## src/rtl/eth_switch_pkg.sv

```systemverilog
// Shared constants and types for the 4-port switch.
package eth_switch_pkg;

  localparam int unsigned NUM_OF_PORTS    = 4;
  localparam int unsigned DATA_IN_SIZE    = 8;
  localparam int unsigned ARB_PTR_W       = $clog2(NUM_OF_PORTS);

  // Egress arbiter timing and guard limits
  localparam int unsigned IFG_CYCLES      = 12;
  localparam int unsigned MAX_FRAME_BYTES = 1522;
  localparam int unsigned STALL_TIMEOUT   = 1024;

  typedef enum logic [1:0] {
    IDLE  = 2'd0,
    XFER  = 2'd1,
    DRAIN = 2'd2,
    GAP   = 2'd3
  } arb_state_t;

endpackage

```

## src/rtl/eth_rr_pick.sv

```systemverilog
// Combinational round-robin picker: first set request at or above ptr, wrapping.
module eth_rr_pick #(
  parameter int unsigned NUM_REQ = 4,
  localparam int unsigned PtrW   = (NUM_REQ > 1) ? $clog2(NUM_REQ) : 1
) (
  input  logic [NUM_REQ-1:0] req,
  input  logic [PtrW-1:0]    ptr,
  output logic [NUM_REQ-1:0] grant,
  output logic               found
);

  logic [PtrW-1:0] cand;

  // Walk candidates from ptr upward, wrapping at NUM_REQ, and keep the first hit
  always_comb begin
    grant = '0;
    found = 1'b0;
    cand  = ptr;
    for (int unsigned off = 0; off < NUM_REQ; off++) begin
      for (int unsigned i = 0; i < NUM_REQ; i++) begin
        if (!found && (cand == PtrW'(i)) && req[i]) begin
          grant[i] = 1'b1;
          found    = 1'b1;
        end
      end
      cand = (cand == PtrW'(NUM_REQ - 1)) ? '0 : cand + PtrW'(1);
    end
  end

endmodule

```

## src/rtl/eth_out_port_arbiter.sv

```systemverilog
// Per-output-port frame scheduler: frame-granular round robin over the ingress
// FIFOs, with inter-frame gap, oversize truncation and stalled-source abort.
module eth_out_port_arbiter
  import eth_switch_pkg::*;
#(
  parameter int unsigned NUM_PORTS       = eth_switch_pkg::NUM_OF_PORTS,
  parameter int unsigned DATA_W          = eth_switch_pkg::DATA_IN_SIZE,
  parameter int unsigned IFG_CYCLES      = eth_switch_pkg::IFG_CYCLES,
  parameter int unsigned MAX_FRAME_BYTES = eth_switch_pkg::MAX_FRAME_BYTES,
  parameter int unsigned STALL_TIMEOUT   = eth_switch_pkg::STALL_TIMEOUT
) (
  input  logic                        clk,
  input  logic                        rst_n,
  input  logic [NUM_PORTS-1:0]        req_i,
  input  logic [NUM_PORTS*DATA_W-1:0] in_data_i,
  input  logic [NUM_PORTS-1:0]        in_valid_i,
  input  logic [NUM_PORTS-1:0]        in_last_i,
  output logic [NUM_PORTS-1:0]        in_ready_o,
  output logic [DATA_W-1:0]           out_data_o,
  output logic                        out_valid_o,
  output logic                        out_last_o,
  input  logic                        out_ready_i,
  output logic [NUM_PORTS-1:0]        grant_o,
  output logic                        busy_o,
  output logic                        oversize_o,
  output logic                        timeout_o
);

  localparam int unsigned PtrW   = (NUM_PORTS > 1) ? $clog2(NUM_PORTS) : 1;
  localparam int unsigned CntW   = $clog2(MAX_FRAME_BYTES + 1);
  localparam int unsigned StallW = $clog2(STALL_TIMEOUT + 1);
  localparam int unsigned GapW   = (IFG_CYCLES > 1) ? $clog2(IFG_CYCLES) : 1;

  localparam logic [CntW-1:0]   LastBeat  = CntW'(MAX_FRAME_BYTES - 1);
  localparam logic [StallW-1:0] StallLast = StallW'(STALL_TIMEOUT - 1);
  localparam logic [GapW-1:0]   GapLast   = GapW'((IFG_CYCLES > 0) ? IFG_CYCLES - 1 : 0);

  arb_state_t           state_q, state_d;
  logic [NUM_PORTS-1:0] grant_q, grant_d;
  logic [PtrW-1:0]      gidx_q, gidx_d;
  logic [PtrW-1:0]      rr_ptr_q, rr_ptr_d;
  logic [CntW-1:0]      byte_cnt_q, byte_cnt_d;
  logic [StallW-1:0]    stall_q, stall_d;
  logic [GapW-1:0]      gap_q, gap_d;

  logic [NUM_PORTS-1:0] pick_grant;
  logic                 pick_found;
  logic [PtrW-1:0]      pick_idx;
  logic [PtrW-1:0]      next_ptr;
  logic [DATA_W-1:0]    sel_data;
  logic                 sel_valid;
  logic                 sel_last;
  logic                 at_max;
  logic                 beat_xfer;
  logic                 beat_drain;
  logic                 stall_expired;
  logic                 release_frame;

  eth_rr_pick #(
    .NUM_REQ (NUM_PORTS)
  ) u_rr_pick (
    .req   (req_i),
    .ptr   (rr_ptr_q),
    .grant (pick_grant),
    .found (pick_found)
  );

  // One-hot pick to index, and source mux for the current owner
  always_comb begin
    pick_idx  = '0;
    sel_data  = '0;
    sel_valid = 1'b0;
    sel_last  = 1'b0;
    for (int unsigned i = 0; i < NUM_PORTS; i++) begin
      if (pick_grant[i]) pick_idx = PtrW'(i);
      if (gidx_q == PtrW'(i)) begin
        sel_data  = in_data_i[i*DATA_W +: DATA_W];
        sel_valid = in_valid_i[i];
        sel_last  = in_last_i[i];
      end
    end
  end

  assign next_ptr      = (gidx_q == PtrW'(NUM_PORTS - 1)) ? '0 : gidx_q + PtrW'(1);
  assign at_max        = (byte_cnt_q == LastBeat);
  assign beat_xfer     = (state_q == XFER) && sel_valid && out_ready_i;
  assign beat_drain    = (state_q == DRAIN) && sel_valid;
  assign stall_expired = (state_q == XFER) && !sel_valid && (stall_q == StallLast);

  // Egress passthrough in XFER; DRAIN pops the owner with egress held invalid
  always_comb begin
    out_data_o  = '0;
    out_valid_o = 1'b0;
    out_last_o  = 1'b0;
    in_ready_o  = '0;
    unique case (state_q)
      XFER: begin
        out_data_o  = sel_data;
        out_valid_o = sel_valid;
        out_last_o  = sel_last | at_max;
        in_ready_o  = grant_q & {NUM_PORTS{out_ready_i}};
      end
      DRAIN:   in_ready_o = grant_q;
      default: ;
    endcase
  end

  assign grant_o    = grant_q;
  assign busy_o     = (state_q != IDLE);
  assign oversize_o = beat_xfer && at_max && !sel_last;
  assign timeout_o  = stall_expired;

  // Next-state: arbitration, frame tracking, stall timer and gap counter
  always_comb begin
    state_d       = state_q;
    grant_d       = grant_q;
    gidx_d        = gidx_q;
    rr_ptr_d      = rr_ptr_q;
    byte_cnt_d    = byte_cnt_q;
    stall_d       = stall_q;
    gap_d         = gap_q;
    release_frame = 1'b0;
    unique case (state_q)
      IDLE: begin
        if (pick_found) begin
          state_d    = XFER;
          grant_d    = pick_grant;
          gidx_d     = pick_idx;
          byte_cnt_d = '0;
          stall_d    = '0;
        end
      end
      XFER: begin
        if (beat_xfer) begin
          byte_cnt_d = byte_cnt_q + CntW'(1);
          stall_d    = '0;
          if (sel_last)    release_frame = 1'b1;
          else if (at_max) state_d = DRAIN;
        end else if (!sel_valid) begin
          // Backpressure with valid data holds the timer; only a silent source counts
          if (stall_expired) release_frame = 1'b1;
          else               stall_d = stall_q + StallW'(1);
        end
      end
      DRAIN: begin
        if (beat_drain && sel_last) release_frame = 1'b1;
      end
      GAP: begin
        if (gap_q == GapLast) state_d = IDLE;
        else                  gap_d = gap_q + GapW'(1);
      end
      default: state_d = IDLE;
    endcase
    if (release_frame) begin
      grant_d  = '0;
      rr_ptr_d = next_ptr;
      gap_d    = '0;
      state_d  = (IFG_CYCLES == 0) ? IDLE : GAP;
    end
  end

  // State registers
  always_ff @(posedge clk or negedge rst_n) begin
    if (!rst_n) begin
      state_q    <= IDLE;
      grant_q    <= '0;
      gidx_q     <= '0;
      rr_ptr_q   <= '0;
      byte_cnt_q <= '0;
      stall_q    <= '0;
      gap_q      <= '0;
    end else begin
      state_q    <= state_d;
      grant_q    <= grant_d;
      gidx_q     <= gidx_d;
      rr_ptr_q   <= rr_ptr_d;
      byte_cnt_q <= byte_cnt_d;
      stall_q    <= stall_d;
      gap_q      <= gap_d;
    end
  end

endmodule

```

## config.mk

```make
export PLATFORM = ihp-sg13g2
export DESIGN_NAME = eth_out_port_arbiter
export DESIGN_NICKNAME = d
export VERILOG_FILES = /design/src/rtl/eth_switch_pkg.sv /design/src/rtl/eth_rr_pick.sv /design/src/rtl/eth_out_port_arbiter.sv
export SDC_FILE = /design/constraint.sdc
export NUM_CORES = 1
export LEC_CHECK = 0
export ABC_AREA = 1
export BUFFER_PORTS_ARGS = -buffer_cell sg13g2_buf_2
export CAP_MARGIN = 20
export CORE_MARGIN = 25
export CORE_UTILIZATION = 55
export DETAILED_ROUTE_END_ITERATION = 8
export PLACE_DENSITY = 0.82
export SKIP_LAST_GASP = 1
export SLEW_MARGIN = 30
export SYNTH_ARGS = -nofsm -noshare
export SYNTH_HDL_FRONTEND = slang
export SYNTH_SLANG_ARGS = --single-unit
```

## constraint.sdc

```tcl
create_clock -name clk -period 3.7 [get_ports clk]
set_clock_uncertainty 0.05 [all_clocks]
set_input_delay 0.37 -clock clk [delete_from_list [all_inputs] [get_ports clk]]
set_output_delay 0.37 -clock clk [all_outputs]
set_load 0.02 [all_outputs]
```

==> out/metrics.yaml, run 1 <==
first_global_vias: 2692
finalSetupViolations: 0
reg2reg_to: "stall_q[8]"
peakVddDrop_uv: 3170
layout-drive-gt1-share: 0.256
syn-num-nets: 409
post-dp-hpwl_um: 8550
clk_pin_slew_ns: 0.04
vias: 2677
start_util: 0.583
cts.sinks: 36
clk_latency_ns: 0.22
timing.rr.start: "rr_ptr_q[1]"
die_h_um: 142
ys_top_cells_by_count: "nand2_1 (62), nor2_1 (41), inv_1 (38), dfrbpq_1 (36), nand2_2 (28)"
syn_area_um2: 4620
ys_seq_area_frac: 0.382
die_width_um: 142
cp_data_arrival_time_ns: 2.38
cts_hold_buf: 0
yosysTopAreaCellShare: 0.382
drv_slew: 0
period_share: 0.630
clockBufferDepth: 2
cts_setup_buffers: 0
routed_wl_um: 10300
port_buffers: 67
yosysMostFrequentCell: "nand2_1"
antenna_left: 0
p_per_area_nw_per_um2: 295
via_per_inst: 5.90
core-area_um2: 7930
die_area_um2: 20100
syn_to_final_growth_pct: 17.4
ioPinCount: 68
hold_viol: 0
drc: 0
fill_cells: 425
setup_tns_ns: 0
ys_seq_elements: 36
cts_resized: 0
cp-start-kind: "flip-flop"
worst_pin_slew_ns: 0.321
yosysTopAreaCell: "dfrbpq_1"
nets: 499
worstPathRequired_ns: 3.75
reg2reg_slack_ns: 1.37
leakage_nw: 179
synth_comb_area_leader: "simple AND/OR/NAND/NOR gates"
ff_latch_area_um2: 1760
synth.distinct_cells: 28
antenna_found_initial: 0
antenna_cells: 0
metal2_usage: 0.205
grt_max_degree: 9
synth.area.top_cells: "dfrbpq_1 (38%), nand2_1 (9.7%), nand2_2 (6.6%), nor2_1 (6.4%), nand4_1 (6.4%)"
crit_type: "reg2reg"
startpoint: "rr_ptr_q[1]"
drt_iter0_drc: 165
wl_per_cell_um: 22.7
hold_depth: 2
ys_dominant_reg_cell: "dfrbpq_1"
rows: 23
top_usage_layer: "Metal2"
avgSynthCellArea_um2: 12.8
first_pass_iters: 4
muxShareOfSynthArea: 0
h-tree-depth: 3
worst_slew_margin_rel: 0.872
synthXorXnorAreaFrac: 0.00314
grt_pass1_wl_um: 16500
cp_max_fo: 8
r2r_cells: 14
yosys.area_share.simple: 0.429
final_core_util: 0.684
hold_class: "reg2reg"
use_metal4: 0.00233
yosysWarnings: 1
multi_input_area_um2: 2470
grt_use_total: 0.0728
rsz0062_at_grt: "no"
grt_overflow: 0
root_buffer: "buf_4"
worstSetupEndpointType: "flip-flop"
synth_compound_area_frac: 0.104
cts_tree: "built"
grtUsagemetal3: 0.0973
fmax_mhz: 429
taps: 0
crit_end: "stall_q[8]"
drv_fanout: 0
cts_inserted_buffers: 9
min_period_ns: 2.33
place.gp.congestion: 0.521
drv_cap: 0
outcome: "complete, no violations"
syn_inst: 362
==> per-layer routing <==
metal   share of wire  wire (µm)
Metal5              0          0
Metal4          0.045        460
Metal3           0.37       3840
Metal2           0.58       6020
==> critical path, cell delays in order (launching register included) <==
cell,delay (ns)
dfrbpq_1,0.29
inv_4,0.06
nand3_1,0.07
nand2_2,0.07
nor2_2,0.07
nand4_1,0.18
nor3_2,0.14
nand4_1,0.20
nor3_2,0.15
nand4_1,0.23
buf_1,0.19
nand3_1,0.17
buf_1,0.23
nand2_2,0.08
nand2_1,0.04
==> area by class of cell <==
| type | instances | area share |
|---|---|---|
| multi-input cells | 271 | 0.456 |
| flip-flops and latches | 36 | 0.325 |
| repair buffers | 93 | 0.147 |
| inverters | 41 | 0.0435 |
| clock buffers | 9 | 0.0241 |
| clock inverters | 4 | 0.00401 |
==> worst min path at each step <==
stage	start	to
after floorplan	byte_cnt_q[10]	byte_cnt_q[10]
after CTS	byte_cnt_q[10]	byte_cnt_q[10]
final	stall_q[5]	stall_q[5]
after global routing	stall_q[2]	stall_q[2]
after global placement	byte_cnt_q[10]	byte_cnt_q[10]
after detailed placement	byte_cnt_q[10]	byte_cnt_q[10]
==> report_power, final <==
| part | switching [mW] | internal, mW |
|---|---|---|
| Sequential | 0.0581 | 0.655 |
| Combinational | 0.464 | 0.239 |
| Clock | 0.0888 | 0.0922 |
==> flip-flops by register name, indices dropped and copies added, names as in the netlist <==
signal,flops
rr_ptr_q,2
stall_q,11
gidx_q,2
byte_cnt_q,11
grant_o,4
gap_q,4
state_q,2
==> kinds of logic (layout without fill, tap and decap cells) <==
logic type / count (synthesis) / count (layout)
buf+inv: 55 / 147
xor+xnor: 1 / 1
flops: 36 / 36
simple gates: 222 / 222
compound gates: 48 / 48
==> cell usage in the layout (no fill, tap or decap), drive strengths merged <==
cell type  Yosys  final
nand3b         4      4
o21ai         10     10
buf           14    102
nand2b         2      2
nor3          25     25
inv           41     45
xor2           1      1
a221oi         2      2
nand4         27     27
nand3         15     15
nor2b         11     11
nor4           1      1
a22oi         18     18
nor2          44     44
dfrbpq        36     36
a21oi         18     18
and2           2      2
and3           1      1
nand2         90     90
==> through the flow <==
stage                     power [mW]  setup slack (ns)  hold WS, ns  instances  cell area (µm²)
after detailed placement        1.42              1.29        0.233        441             5270
after floorplan                 1.21              2.00        0.217        362             4620
after global routing            1.72              1.10        0.273        454             5420
after CTS                       1.60              1.40        0.255        454             5420
final                           1.60              1.37        0.255        454             5420
after global placement          1.40              1.42        0.233        441             5270
No activity file was read; power rests on OpenSTA's default activity.
==> run 2: changes to the inputs <==
Settings changed: ABC_AREA 1 to 0, CORE_UTILIZATION 55 to 54.
Clock period 3.7 ns to 2.25 ns, I/O delays scaled along.
==> run 2 against run 1 <==
Compared with the run above:
- die area is 5.2% lower
- total power increased by 62%
- hold slack got worse by 0.10 ns
- final cell count is 23% lower
- sequential share of layout area grew 3.0 points
- worst setup slack lost 0.87 ns
- clock power is 64% higher
- highest routed layer unchanged
- synthesized area shrank 9.7%
- critical path type is now reg2out
- first-iteration DRC count down 14%
- via count is 20% lower
==> out/metrics.yaml, run 2 <==
outcome: "complete, no violations"
grt_pass1_wl_um: 14300
hold_viol: 0
grt_use_total: 0.0654
cp_max_fo: 8
seqPwrFrac: 0.464
taps: 0
via_per_inst: 6.15
cts_inserted_buffers: 9
final_core_util: 0.683
vias: 2148
largestRegisters: "byte_cnt_q (11), stall_q (11)"
cts_setup_buffers: 0
synth.area.top_cells: "dfrbpq_1 (42%), mux4_1 (9.1%), o21ai_1 (7.4%), a21o_1 (4.9%), and2_1 (4.6%)"
ioPinCount: 68
leakage_nw: 170
layout-drive-gt1-share: 0.226
drv_fanout: 0
worst_slew_margin_rel: 0.850
crit_chain: "mux4_1, buf_1, nand3_1, nor4_2, buf_2"
crit_type: "reg2out"
worstSetupEndpointType: "output pin"
dp_slack_ns: 0.638
cpMaxStageDelayCell: "dfrbpq_1"
hp-start: "req_i[0]"
syn-num-nets: 311
startpoint: "gidx_q[0]"
drt_iter0_drc: 142
rows: 22
grt_overflow: 0
root_buffer: "buf_4"
syn_inst: 264
nets: 394
synth.distinct_cells: 28
wl_per_cell_um: 26.4
worstPathRequired_ns: 1.98
min_period_ns: 1.75
antenna_left: 0
p_sw_mw: 0.851
yosysWarnings: 1
fill_cells: 358
yosysTopAreaCellShare: 0.423
syn_to_final_growth_pct: 18.9
cts.sinks: 36
place.gp.congestion: 0.498
clk_pin_slew_ns: 0.04
cts_tree: "built"
ys_top_cells_by_count: "dfrbpq_1 (36), o21ai_1 (34), nand2_1 (25), and2_1 (21), nor2_1 (19)"
cp-start-kind: "flip-flop"
finalSetupViolations: 0
reg2reg_slack_ns: 0.60
die_area_um2: 19000
setup_tns_ns: 0
p_int_mw: 1.74
peakVddDrop_uv: 5580
routed_wl_um: 9200
clockBufferDepth: 2
period_share: 0.776
timing.rr.start: "gidx_q[0]"
ys_dominant_reg_cell: "dfrbpq_1"
drv_cap: 0
p_per_area_nw_per_um2: 522
antenna_cells: 0
finalWorstSetupSlack_ns: 0.503
fmax_mhz: 572
yosysTopAreaCell: "dfrbpq_1"
syn_area_um2: 4170
clk_latency_ns: 0.22
drv_slew: 0
final_cell_mix: "buf_2 (67), dfrbpq_1 (36), o21ai_1 (34), nand2_1 (25), and2_1 (21)"
layout_commonest_cell: "buf_2"
max_stage_delay_ns: 0.24
worst_pin_slew_ns: 0.376
first_pass_iters: 4
power.clock.fraction: 0.115
first_global_vias: 2146
die_width_um: 138
antenna_found_initial: 0
start_util: 0.574
comb_power_share: 0.421
h-tree-depth: 3
hold_class: "in2reg"
drc: 0
rsz0062_at_grt: "no"
post-dp-hpwl_um: 7530
cp_data_arrival_time_ns: 1.47
avgSynthCellArea_um2: 15.8
port_buffers: 67
switching_share: 0.329
ys_seq_area_frac: 0.423
die_h_um: 138
cts_resized: 0
core-area_um2: 7260
yosysMostFrequentCell: "dfrbpq_1"
ys_seq_elements: 36
grt_max_degree: 9
cts_hold_buf: 0
## run 2: changes by cell type in the layout (fill, tap and decap cells not counted), moves of 13 or more
cell	previous run	this run
nand2_1	62	25
nand2_2	28	0
inv_1	42	16
o21ai_1	10	34
nand4_1	27	5
nor2_1	41	19
and2_1	2	21
a21o_1	0	16
a22oi_1	18	4
nor3_1	23	10
## run 2: cells by family (layout without fill, tap and decap cells)
family / count (synthesis) / in the layout / synth area share
AO/OA/AOI/OAI: 71 / 71 / 0.174
XOR/XNOR: 5 / 5 / 0.0174
buffers and inverters: 21 / 106 / 0.0335
flip-flops: 36 / 36 / 0.423
multiplexers: 11 / 11 / 0.0957
AND/OR/NAND/NOR: 120 / 120 / 0.257
## run 2: power by group through the flow
stage          registers [mW]  clock network, mW  logic (mW)
2_1_floorplan            1.19                  0       0.787
5_1_grt                  1.22              0.326        1.19
3_3_place_gp             1.20                  0        1.07
4_1_cts                  1.20              0.302        1.09
6_report                 1.20              0.297        1.09
3_5_place_dp             1.21                  0        1.08
## run 2: routing by layer
layer / up-vias / global-route usage / wire, µm / share of wire
Metal5: - / 0 / 0 / 0
Metal4: 0 / 0 / 228 / 0.025
Metal3: 39 / 0.0847 / 3310 / 0.36
Metal2: 959 / 0.189 / 5660 / 0.62
Metal1: 1150 / - / - / -
## run 2: path summary, 6_finish.rpt
check,to,cells after the start
setup / recovery,oversize_o,5
hold / removal,grant_o[0],3
setup reg to reg,stall_q[7],7
hold reg to reg,stall_q[10],2
max in group asynchronous,byte_cnt_q[8],2
min in group asynchronous,stall_q[3],1
## run 2: worst max-delay path: cells and delay by family, from the launching register on
kind          cells  cell delay, ns
mux               1            0.24
simple gates      2            0.44
buf+inv           2            0.33
flops             1            0.24
## run 2: final cells by class
class | count | area, µm² | area share
Sequential cell | 36 | 1760 | 0.356
Clock inverter | 4 | 21.8 | 0.00439
Timing Repair Buffer | 81 | 709 | 0.143
Clock buffer | 9 | 131 | 0.0263
Inverter | 12 | 65.3 | 0.0132
Multi-Input combinational cell | 207 | 2270 | 0.458
## run 2: through the flow
step | cells | hold WS [ns] | total power, mW | instance area, µm²
after floorplan | 264 | 0.206 | 1.98 | 4170
after global placement | 336 | 0.225 | 2.27 | 4810
after detailed placement | 336 | 0.235 | 2.29 | 4810
after CTS | 349 | 0.149 | 2.59 | 4960
after global routing | 349 | 0.158 | 2.74 | 4960
final | 349 | 0.155 | 2.59 | 4960
==> run 3: changes to the inputs <==
Settings changed: CORE_UTILIZATION 54 to 49, PLACE_DENSITY 0.82 to 0.78.
Clock period 2.25 ns to 1.55 ns, I/O delays scaled along.
==> run 3 against run 2 <==
Compared with the run above:
- non-clock buffer count increased by 6
- sequential share of layout area decreased by 0.33 points
- combinational power increased by 47%
- global-route usage increased by 0.22 points
- final cell count increased by 1.7%
- hold slack got worse by 0.083 ns
- routed wire length increased by 2.1%
- via count increased by 3.9%
- core utilization decreased by 8.1 points
- worst setup slack got worse by 0.39 ns
- sequential power increased by 45%
- highest routed layer is now Metal5
==> out/metrics.yaml, run 3 (same netlist as run 2, synthesis figures left out) <==
die_area_um2: 20200
r2r_cells: 7
min_period_ns: 1.43
drv_fanout: 0
core-area_um2: 8320
via_per_inst: 6.29
power.total_mw: 3.78
start_util: 0.502
layout-drive-gt1-share: 0.228
hold_depth: 3
largestRegisters: "byte_cnt_q (11), stall_q (11)"
worstPathRequired_ns: 1.34
timing.rr.start: "gidx_q[1]"
worstSetupEndpointType: "output pin"
reg2reg_to: "stall_q[1]"
antenna_cells: 0
antenna_left: 0
grt_pass1_wl_um: 14800
grt_use_total: 0.0676
outcome: "complete, no violations"
layout_commonest_cell: "buf_2"
routed_wl_um: 9400
antenna_found_initial: 0
taps: 0
root_buffer: "buf_4"
ioPinCount: 68
finalNonFillerCells: 355
hold_viol: 0
clk_latency_ns: 0.23
final_cell_mix: "buf_2 (69), dfrbpq_1 (36), o21ai_1 (34), nand2_1 (25), and2_1 (21)"
crit_type: "reg2out"
drc: 0
place.gp.congestion: 0.508
cts_inserted_buffers: 9
cts_tree: "built"
placedCellCount: 341
period_share: 0.925
power.clock.fraction: 0.115
syn_to_final_growth_pct: 20.0
worst_pin_slew_ns: 0.336
clockBufferDepth: 2
drv_slew: 0
peakVddDrop_uv: 13100
fmax_mhz: 697
p_sw_mw: 1.24
hp-start: "req_i[0]"
drv_cap: 0
die_width_um: 142
hold_class: "in2reg"
setup_tns_ns: 0
h-tree-depth: 3
reg2reg_slack_ns: 0.15
vias: 2232
fill_cells: 461
clk_pin_slew_ns: 0.04
die_h_um: 142
seqPwrFrac: 0.461
comb_power_share: 0.424
switching_share: 0.329
cp_max_fo: 7
port_buffers: 67
drt_iter0_drc: 187
p_per_area_nw_per_um2: 755
nets: 400
finalSetupViolations: 0
grt_max_degree: 9
p_int_mw: 2.53
worst_slew_margin_rel: 0.866
cts_hold_buf: 0
leakage_nw: 230
wl_per_cell_um: 26.5
post-dp-hpwl_um: 7660
rsz0062_at_grt: "no"
first_global_vias: 2278
cp_data_arrival_time_ns: 1.23
cts.sinks: 36
first_pass_iters: 4
grt_overflow: 0
cp-start-kind: "flip-flop"
min_to: "grant_o[0]"
rows: 24
run 3: changes by cell type in the layout (fill, tap and decap cells not counted), sizes merged:
cell and delta:
buf +6
run 3: per-stage QoR:
stage	utilization	hold WS (ns)	setup slack, ns	cell area (µm²)
after global routing	0.602	0.0667	0.0112	5010
after detailed placement	0.583	0.223	0.166	4850
after CTS	0.602	0.0617	0.104	5010
final	0.602	0.0717	0.116	5010
after floorplan	-	0.202	0.182	4170
after global placement	0.583	0.221	0.222	4850
run 3: per-layer routing:
layer | part of all wire | track usage | wire, µm
Metal2 | 0.57 | 0.184 | 5390
Metal5 | 0.0043 | 0 | 40
Metal4 | 0.045 | 0.00443 | 425
Metal3 | 0.38 | 0.0935 | 3540
run 3: power by group through the flow:
stage / combinational [mW] / clock (mW) / sequential [mW]
finish: 1.60 / 0.435 / 1.74
global route: 1.77 / 0.485 / 1.77
CTS: 1.61 / 0.447 / 1.74
detailed placement: 1.60 / 0 / 1.75
global placement: 1.56 / 0 / 1.74
floorplan: 1.14 / 0 / 1.73
run 3: repair_timing:
action	CTS	global route
setup buffers	1	0
endpoints found under the setup margin	9	0
resized for setup	1	0
run 3: area by class of cell:
type | count | area, µm² | share of cell area
clock buffers | 9 | 131 | 0.0261
clock inverters | 4 | 21.8 | 0.00435
inverters | 12 | 65.3 | 0.0130
multi-input cells | 207 | 2270 | 0.453
flip-flops and latches | 36 | 1760 | 0.352
repair buffers | 87 | 757 | 0.151
run 3: how the worst max path moves through the flow:
stage / startpoint / endpoint / slack (ns) / cells past startpoint
floorplan: gidx_q[0] / state_q[1] / 0.18 / 5
global placement: gidx_q[1] / grant_o[1] / 0.22 / 5
detailed placement: gidx_q[0] / stall_q[6] / 0.17 / 6
CTS: gidx_q[0] / oversize_o / 0.10 / 4
global route: gidx_q[1] / oversize_o / 0.01 / 4
finish: gidx_q[1] / oversize_o / 0.12 / 4
run 3: worst max-delay path, stage by stage, from the launching register on:
cell,delay (ns)
dfrbpq_1,0.26
mux4_1,0.22
nand3_1,0.14
nor4_2,0.22
buf_2,0.16
